--- src/rtl/issue_unit.sv ---
// Issue stage: grants one ready queue per cycle, runs the op on the int ALU, multiplier or divider,
// and books every result onto the single CDB slot so no two results ever collide.
module issue_unit (
  input  logic        clk,
  input  logic        reset,
  input  logic [3:0]  opcode,
  input  logic [31:0] rsdata,
  input  logic [31:0] rtdata,
  input  logic [5:0]  rdtag,
  input  logic        ready_int,
  input  logic        ready_mult,
  input  logic        ready_div,
  input  logic        ready_ld_buf,
  output logic        issue_int,
  output logic        issue_mult,
  output logic        issue_div,
  output logic        issue_ld_buf,
  output logic        issue_carryout,
  output logic        issue_overflow,
  output logic        issue_div_done,
  output logic [31:0] cdb_out,
  output logic [5:0]  cdb_tagout,
  output logic        cdb_valid,
  output logic        cdb_branch,
  output logic        cdb_branch_taken
);

  // resv_q[k]: CDB already owned k cycles from now
  logic [33:1] resv_q, resv_d;

  logic        div_run_q, div_done_q, div_busy, div_last, div_ge;
  logic [4:0]  div_cnt_q;
  logic [31:0] div_rem_q, div_quo_q, div_den_q, div_rem_n, div_quo_n, div_trial;
  logic [32:0] div_shift;
  logic [5:0]  div_tag_q;

  logic [2:0]  mul_vld_q;
  logic [31:0] mul_a_q, mul_b_q, mul_p2_q, mul_p3_q, mul_lo;
  logic [5:0]  mul_tag1_q, mul_tag2_q, mul_tag3_q;

  logic [32:0] add_sum, sub_diff;
  logic [31:0] alu_res;
  logic        alu_cy, alu_ov, alu_br, alu_tk;

  logic [31:0] cdb_out_d;
  logic [5:0]  cdb_tag_d;
  logic        cdb_valid_d, cdb_br_d, cdb_tk_d, cdb_cy_d, cdb_ov_d;

  assign div_busy = div_run_q | div_done_q;

  always_comb begin
    issue_div    = 1'b0;
    issue_mult   = 1'b0;
    issue_int    = 1'b0;
    issue_ld_buf = 1'b0;
    if (reset) begin
      if (ready_div && !div_busy && !resv_q[33]) issue_div = 1'b1;
      else if (ready_mult && !resv_q[4])         issue_mult = 1'b1;
      else if (ready_int && !resv_q[1])          issue_int = 1'b1;
      else if (ready_ld_buf && !resv_q[1])       issue_ld_buf = 1'b1;
    end
  end

  // Bits are booked post-shift, so a latency-L grant lands at index L-1.
  always_comb begin
    resv_d = {1'b0, resv_q[33:2]};
    if (issue_div)  resv_d[32] = 1'b1;
    if (issue_mult) resv_d[3]  = 1'b1;
  end

  assign add_sum  = {1'b0, rsdata} + {1'b0, rtdata};
  assign sub_diff = {1'b0, rsdata} + {1'b0, ~rtdata} + 33'd1;

  always_comb begin
    alu_res = '0;
    alu_cy  = 1'b0;
    alu_ov  = 1'b0;
    alu_br  = 1'b0;
    alu_tk  = 1'b0;
    case (opcode)
      4'h0: begin
        alu_res = add_sum[31:0];
        alu_cy  = add_sum[32];
        alu_ov  = (rsdata[31] == rtdata[31]) && (add_sum[31] != rsdata[31]);
      end
      4'h1: begin
        alu_res = add_sum[31:0];
        alu_cy  = add_sum[32];
      end
      4'h2: begin
        alu_res = sub_diff[31:0];
        alu_cy  = sub_diff[32];
        alu_ov  = (rsdata[31] != rtdata[31]) && (sub_diff[31] != rsdata[31]);
      end
      4'h3: begin
        alu_res = sub_diff[31:0];
        alu_cy  = sub_diff[32];
      end
      4'h4: alu_res = rsdata & rtdata;
      4'h5: alu_res = rsdata | rtdata;
      4'h6: alu_res = ~(rsdata | rtdata);
      4'h7: alu_res = {31'b0, $signed(rsdata) < $signed(rtdata)};
      4'h8: alu_res = {31'b0, rsdata < rtdata};
      4'h9: begin
        alu_br = 1'b1;
        alu_tk = (rsdata == rtdata);
      end
      4'hA: begin
        alu_br = 1'b1;
        alu_tk = (rsdata != rtdata);
      end
      default: alu_res = '0;
    endcase
  end

  assign mul_lo = mul_a_q * mul_b_q;

  // Restoring step; a zero divisor always "fits", yielding an all-ones quotient.
  assign div_shift = {div_rem_q, div_quo_q[31]};
  assign div_ge    = (div_shift >= {1'b0, div_den_q});
  assign div_trial = div_shift[31:0] - div_den_q;
  assign div_rem_n = div_ge ? div_trial : div_shift[31:0];
  assign div_quo_n = {div_quo_q[30:0], div_ge};
  assign div_last  = div_run_q && (div_cnt_q == 5'd31);

  always_comb begin
    cdb_valid_d = 1'b0;
    cdb_out_d   = '0;
    cdb_tag_d   = '0;
    cdb_br_d    = 1'b0;
    cdb_tk_d    = 1'b0;
    cdb_cy_d    = 1'b0;
    cdb_ov_d    = 1'b0;
    if (issue_int) begin
      cdb_valid_d = 1'b1;
      cdb_out_d   = alu_res;
      cdb_tag_d   = rdtag;
      cdb_br_d    = alu_br;
      cdb_tk_d    = alu_tk;
      cdb_cy_d    = alu_cy;
      cdb_ov_d    = alu_ov;
    end else if (issue_ld_buf) begin
      cdb_valid_d = 1'b1;
      cdb_out_d   = rsdata;
      cdb_tag_d   = rdtag;
    end else if (mul_vld_q[2]) begin
      cdb_valid_d = 1'b1;
      cdb_out_d   = mul_p3_q;
      cdb_tag_d   = mul_tag3_q;
    end else if (div_last) begin
      cdb_valid_d = 1'b1;
      cdb_out_d   = div_quo_n;
      cdb_tag_d   = div_tag_q;
    end
  end

  always_ff @(posedge clk or negedge reset) begin
    if (!reset) begin
      resv_q           <= '0;
      mul_vld_q        <= '0;
      mul_a_q          <= '0;
      mul_b_q          <= '0;
      mul_p2_q         <= '0;
      mul_p3_q         <= '0;
      mul_tag1_q       <= '0;
      mul_tag2_q       <= '0;
      mul_tag3_q       <= '0;
      div_run_q        <= 1'b0;
      div_done_q       <= 1'b0;
      div_cnt_q        <= '0;
      div_rem_q        <= '0;
      div_quo_q        <= '0;
      div_den_q        <= '0;
      div_tag_q        <= '0;
      cdb_valid        <= 1'b0;
      cdb_out          <= '0;
      cdb_tagout       <= '0;
      cdb_branch       <= 1'b0;
      cdb_branch_taken <= 1'b0;
      issue_carryout   <= 1'b0;
      issue_overflow   <= 1'b0;
    end else begin
      resv_q     <= resv_d;
      mul_vld_q  <= {mul_vld_q[1:0], issue_mult};
      mul_a_q    <= rsdata;
      mul_b_q    <= rtdata;
      mul_tag1_q <= rdtag;
      mul_p2_q   <= mul_lo;
      mul_tag2_q <= mul_tag1_q;
      mul_p3_q   <= mul_p2_q;
      mul_tag3_q <= mul_tag2_q;
      div_done_q <= div_last;
      if (issue_div) begin
        div_run_q <= 1'b1;
        div_cnt_q <= '0;
        div_rem_q <= '0;
        div_quo_q <= rsdata;
        div_den_q <= rtdata;
        div_tag_q <= rdtag;
      end else if (div_run_q) begin
        div_rem_q <= div_rem_n;
        div_quo_q <= div_quo_n;
        div_cnt_q <= div_cnt_q + 5'd1;
        if (div_last) div_run_q <= 1'b0;
      end
      cdb_valid        <= cdb_valid_d;
      cdb_out          <= cdb_out_d;
      cdb_tagout       <= cdb_tag_d;
      cdb_branch       <= cdb_br_d;
      cdb_branch_taken <= cdb_tk_d;
      issue_carryout   <= cdb_cy_d;
      issue_overflow   <= cdb_ov_d;
    end
  end

  assign issue_div_done = div_done_q;

endmodule

--- config.mk ---
export PLATFORM = ihp-sg13g2
export DESIGN_NAME = issue_unit
export DESIGN_NICKNAME = d
export VERILOG_FILES = /design/src/rtl/issue_unit.sv
export SDC_FILE = /design/constraint.sdc
export NUM_CORES = 2
export LEC_CHECK = 0
export BUFFER_PORTS_ARGS = -buffer_cell sg13g2_buf_4
export CORE_MARGIN = 25
export CORE_UTILIZATION = 40
export CTS_BUF_LIST = sg13g2_buf_16
export DETAILED_ROUTE_END_ITERATION = 8
export HOLD_SLACK_MARGIN = 0.15
export SKIP_CTS_REPAIR_TIMING = 1
export SLEW_MARGIN = 20
export SYNTH_ARGS = -nofsm -noshare
export SYNTH_HDL_FRONTEND = slang
export SYNTH_SLANG_ARGS = --single-unit
--- constraint.sdc ---
create_clock -name clk -period 4.4 [get_ports clk]
set_input_delay 0.66 -clock clk [delete_from_list [all_inputs] [get_ports clk]]
set_output_delay 0.66 -clock clk [all_outputs]
set_load 0.03 [all_outputs]
After elaboration in Yosys (flattened, before gate mapping)
Cells that the tools add are included.
{"block": "totals", "register_bits": 333, "elab_cells": 116}
{"block": "classes", "add_sub_neg": 5, "multipliers": 1, "magnitude_cmp": 3, "eq_ne": 17, "muxes": 47, "bitwise": 5, "reduce_logical": 15}
{"cell": "$mux 32", "n": 9}
{"cell": "$pmux 32 s7", "n": 1}
{"cell": "$add 32x32->33", "n": 2}
{"cell": "$lt 32x32->1", "n": 2}
{"cell": "$not 32->32", "n": 2}
{"cell": "$add 33x1->33 const B", "n": 1}
{"cell": "$ge 33x32->1", "n": 1}
{"cell": "$and 32x32->32", "n": 1}
{"cell": "$eq 32x32->1", "n": 1}
{"cell": "$mul 32x32->32", "n": 1}
{"cell": "$ne 32x32->1", "n": 1}
{"cell": "$or 32x32->32", "n": 1}
{"cell": "$sub 32x32->32", "n": 1}
{"cell": "$mux 1", "n": 28}
{"cell": "$mux 6", "n": 4}
{"cell": "$eq 4x3->1 const B", "n": 4}
{"cell": "$eq 4x4->1 const B", "n": 3}
{"cell": "$mux 5", "n": 2}
{"cell": "$eq 4x2->1 const B", "n": 2}
{"cell": "$logic_and 1x1->1", "n": 7}
{"cell": "$pmux 1 s2", "n": 3}
{"cell": "$reduce_or 2->1", "n": 3}
{"cell": "$add 5x1->5 const B", "n": 1}
{"cell": "$eq 5x5->1 const B", "n": 1}
{"cell": "other kinds (7)", "n": 11}

Longest topological paths before layout
{"block": "logic_depth", "word_depth": 9, "mapped_depth": 39, "mapped_depth_nobuf": 29}

Least setup slack after synthesis
Ideal clock, no wire load.
{"block": "synth_timing", "path_type": "input to register", "start": "in rtdata[0]", "end": "reg cdb_out[31]", "arrival_time_ns": 4.176, "t_required_ns": 4.262, "path_slack_ns": 0.085, "cell_stages": 35, "n_path_buf": 6, "cell_sequence": "buf_4 > nor2b_1 > o21ai_1 > a21oi_1 > o21ai_1 > a221oi_1 > a21o_1 > buf_1 > a221oi_1 > nor3_1 > o21ai_1 > buf_1 > a21o_1 > a21oi_1 > nor4_1 > a21oi_1 > o21ai_1 > a221oi_1 > nor4_1 > a21oi_1 > inv_1 > nand2_1 > a21o_1 > a221oi_1 > or3_1 > buf_1 > a221oi_1 > buf_1 > o21ai_1 > buf_1 > nand2_1 > o21ai_1 > xnor2_1 > a221oi_1 > a221oi_1"}
{"block": "synth_via", "elab_chain_len": 5, "word_cells_on_any_way": 6}
{"element": "start: declaration", "line_no": "8", "rtl": "input logic [31:0] rtdata,"}
{"element": "$not 32->32", "line_no": "72", "rtl": "assign sub_diff = {1'b0, rsdata} + {1'b0, ~rtdata} + 33'd1;"}
{"element": "$add 32x32->33", "line_no": "72"}
{"element": "$add 33x1->33", "line_no": "72"}
{"element": "$pmux 32 s7 (*)", "line_no": "80", "rtl": "case (opcode)"}
{"element": "$mux 32 (*)", "line_no": "134", "rtl": "if (issue_int) begin"}
{"element": "via cdb_out_d[31]", "line_no": "45", "rtl": "logic [31:0] cdb_out_d;"}
{"element": "end signal: assignment", "line_no": "207", "rtl": "cdb_out <= cdb_out_d;"}
{"element": "end: declaration", "line_no": "21", "rtl": "output logic [31:0] cdb_out,"}
The timed path passes the listed nets; every way through them passes the cells marked *.
A chain may end at the register's enable or synchronous reset.

Worst setup path after layout
{"block": "layout_timing", "start": "reg mul_a_q[1]", "end": "reg mul_p2_q[31]"}
{"block": "layout_via", "elab_chain_len": 1}
{"element": "start: declaration", "line_no": "38", "rtl": "logic [31:0] mul_a_q, mul_b_q, mul_p2_q, mul_p3_q, mul_lo;"}
{"element": "start signal: assignment", "line_no": "185", "rtl": "mul_a_q <= rsdata;"}
{"element": "$mul 32x32->32", "line_no": "116", "rtl": "assign mul_lo = mul_a_q * mul_b_q;"}
{"element": "via mul_lo[31]", "line_no": "38"}
{"element": "end signal: assignment", "line_no": "188", "rtl": "mul_p2_q <= mul_lo;"}
{"element": "end: declaration", "line_no": "38"}
The timed path passes the listed nets, and every way through them passes these cells.

==> reports/metrics.cfg <==
[synthesis]
synth.most_common_cell=nand2_1
synth_top_cells_by_area=dfrbpq_1, xnor2_1, nand2_1
yosysUniqueCellTypes=36
synth.yosys.seq_area_share_pct=24.17
ys_ff_latch=333
synth_top_area_share_pct=24.17
syn-num-nets=5509
netlist_area_sq_mm=0.06749
ys_warn_count=1
syn_avg_cell_area_sq_um=12.43
syn_inst=5429
synth_commonest_cells=nand2_1, xnor2_1, o21ai_1
synthFlopType=dfrbpq_1
yosys.area.top_type=dfrbpq_1

[setup_path]
path_common_cell=o21ai_1
worst_path_max_delay_cell=xnor2_1
critPathCaptureType=register
reg2reg_slack_ns=-0.25
crit_path_max_incr_delay_ns=0.25
r2r-end=mul_p2_q[31]$_DFF_PN0_
crit_type=register to register
required_ns=4.55
critPathLaunchType=register
path_buf_inv=6
r2r-start=mul_a_q[1]$_DFF_PN0_
cpLargestDelayFamily=compound AO/OA/AOI/OAI gates
cp_max_fo=6
critPathArrivalTime_ns=4.80
reg2reg_depth=35

[run]
drv_cap=0

[global_route]
globalRoutemetal2Util_pct=23.17
antenna_found_initial=3
grt_usage_pct=9.490
grt_pass1_vias=35154
busiest_layer=Metal2
grt_overflow_total=0
grtUsagemetal4_pct=0.4528
grt_max_degree=9
use_metal3_pct=15.13
grt_pass1_wl_um=241100

[sta]
fmax_mhz=215.2
period_needed_ns=4.648
rsz0062_at_grt=yes
hold_viol=0
drv_fanout=0
setup_violations=4
worst_pin_slew_ns=0.5287
relSlewSlack_pct=78.92
slew_violations=0
layout_setup_ws_ns=-0.2479
finClkSkew_ns=0.01564
period_share_pct=105.6

[floorplanning]
rows=108
tapCellCount=0
ios=128
die-width_um=460.8
dieArea_sq_mm=0.2123
start_util_pct=40.33
die_h_um=460.8
core_area_sq_mm=0.1673

[min_path]
hold_class=register to register
worstHoldPathCells=0
whs_endpoint=mul_p3_q[18]$_DFF_PN0_
worstHoldStart=mul_p2_q[18]$_DFF_PN0_

[place]
routabilityCongestion=0.4902
dp_hpwl_um=134100
dp_cells=6138
io_buffers=127

[clocking]
cts_tree=done
clkLatencyLatePin_ns=0.29
cts-root-buf=buf_16
cts.path.max_buffers=3
cts.sinks=333
clk_pin_slew_ns=0.03
cts_max_level=3
cts_buffers=51

[detailed_routing]
antenna_left=0
vias=37844
wl_per_cell_um=25.68
first_iter_violations=2349
finalWirelength_um=160700
drc=0
viasPerCell=6.048
firstDrtPassIters=5

[finish]
area_delta_synth_final_pct=13.58
drive_gt1_share_pct=6.234
nets=6331
fin_cells=6257

[outcome]
violations=setup timing
outcome=complete, but fails checks

==> metrics by stage <==
step           setup WS, ns  utilization, %  cell area, sq um  hold slack, ns  setup TNS (ns)
2_1_floorplan       0.08511               -             67490          0.1836               0
3_3_place_gp        -0.2822           43.84             73360          0.1837         -0.9819
3_5_place_dp        -0.3862           43.84             73360          0.1842          -1.739
4_1_cts             -0.4171           45.39             75960          0.1798          -1.498
5_1_grt             -0.5775           45.80             76650          0.1742          -2.309
6_report            -0.2479           45.81             76650          0.1835         -0.5900
==> layout by cell type (no fill, tap or decap), drive strengths merged, types with 68 or more instances in the layout <==
cell | Yosys | final
nor2b | 97 | 97
dfrbpq | 333 | 333
o21ai | 492 | 492
nand3 | 68 | 68
a21o | 81 | 81
nor3 | 68 | 68
a22oi | 155 | 155
a21oi | 354 | 354
a221oi | 86 | 86
and2 | 151 | 151
nor2 | 415 | 415
xnor2 | 810 | 810
buf | 509 | 1335
inv | 157 | 158
nand2b | 81 | 81
or2 | 144 | 144
xor2 | 262 | 262
nand2 | 992 | 992
==> metal layers <==
| layer | up-vias | wire (um) |
|---|---|---|
| Metal2 | 16888 | 80770 |
| Metal3 | 1295 | 69940 |
| Metal1 | 19634 | - |
| Metal4 | 27 | 9760 |
| Metal5 | - | 195 |
==> registers in the layout, indices dropped and copies added, names as in the netlist, 32 cells and up <==
name and count:
mul_p2_q 32, resv_q 32, div_rem_q 32, div_den_q 32, cdb_out 32, div_quo_q 32
mul_p3_q 32, mul_a_q 32, mul_b_q 32
==> cell type report <==
cell class	count	area [sq um]
multi-input combinational	4430	45410
fill	10383	90690
sequential	333	16320
inverter	157	856.4
timing repair buffer	1278	11470
clock buffer	57	2586
clock inverter	1	10.89
antenna	1	5.443
==> how the worst max path moves through the flow <==
stage / cells after the start / slack (ns) / start / endpoint
after global routing: 34 / -0.58 / mul_b_q[6]$_DFF_PN0_ / mul_p2_q[31]$_DFF_PN0_
after global placement: 34 / -0.28 / mul_b_q[3]$_DFF_PN0_ / mul_p2_q[30]$_DFF_PN0_
after floorplan: 35 / 0.09 / rtdata[0] / cdb_out[31]$_DFF_PN0_
after CTS: 35 / -0.42 / mul_b_q[9]$_DFF_PN0_ / mul_p2_q[30]$_DFF_PN0_
final: 35 / -0.25 / mul_a_q[1]$_DFF_PN0_ / mul_p2_q[31]$_DFF_PN0_
after detailed placement: 34 / -0.39 / mul_b_q[3]$_DFF_PN0_ / mul_p2_q[30]$_DFF_PN0_
==> logic make-up after synthesis <==
family | count (synthesis) | synth area share (%)
and+or+nand+nor | 2152 | 25.75
DFF | 333 | 24.17
xor gates and xnor gates | 1072 | 23.06
muxes | 38 | 1.022
buffers and inverters | 666 | 8.732
AOI/OAI and AO/OA | 1168 | 17.27
Power is not shown: default switching activity piles up to over one toggle a cycle in this logic, so the estimate is an artifact.
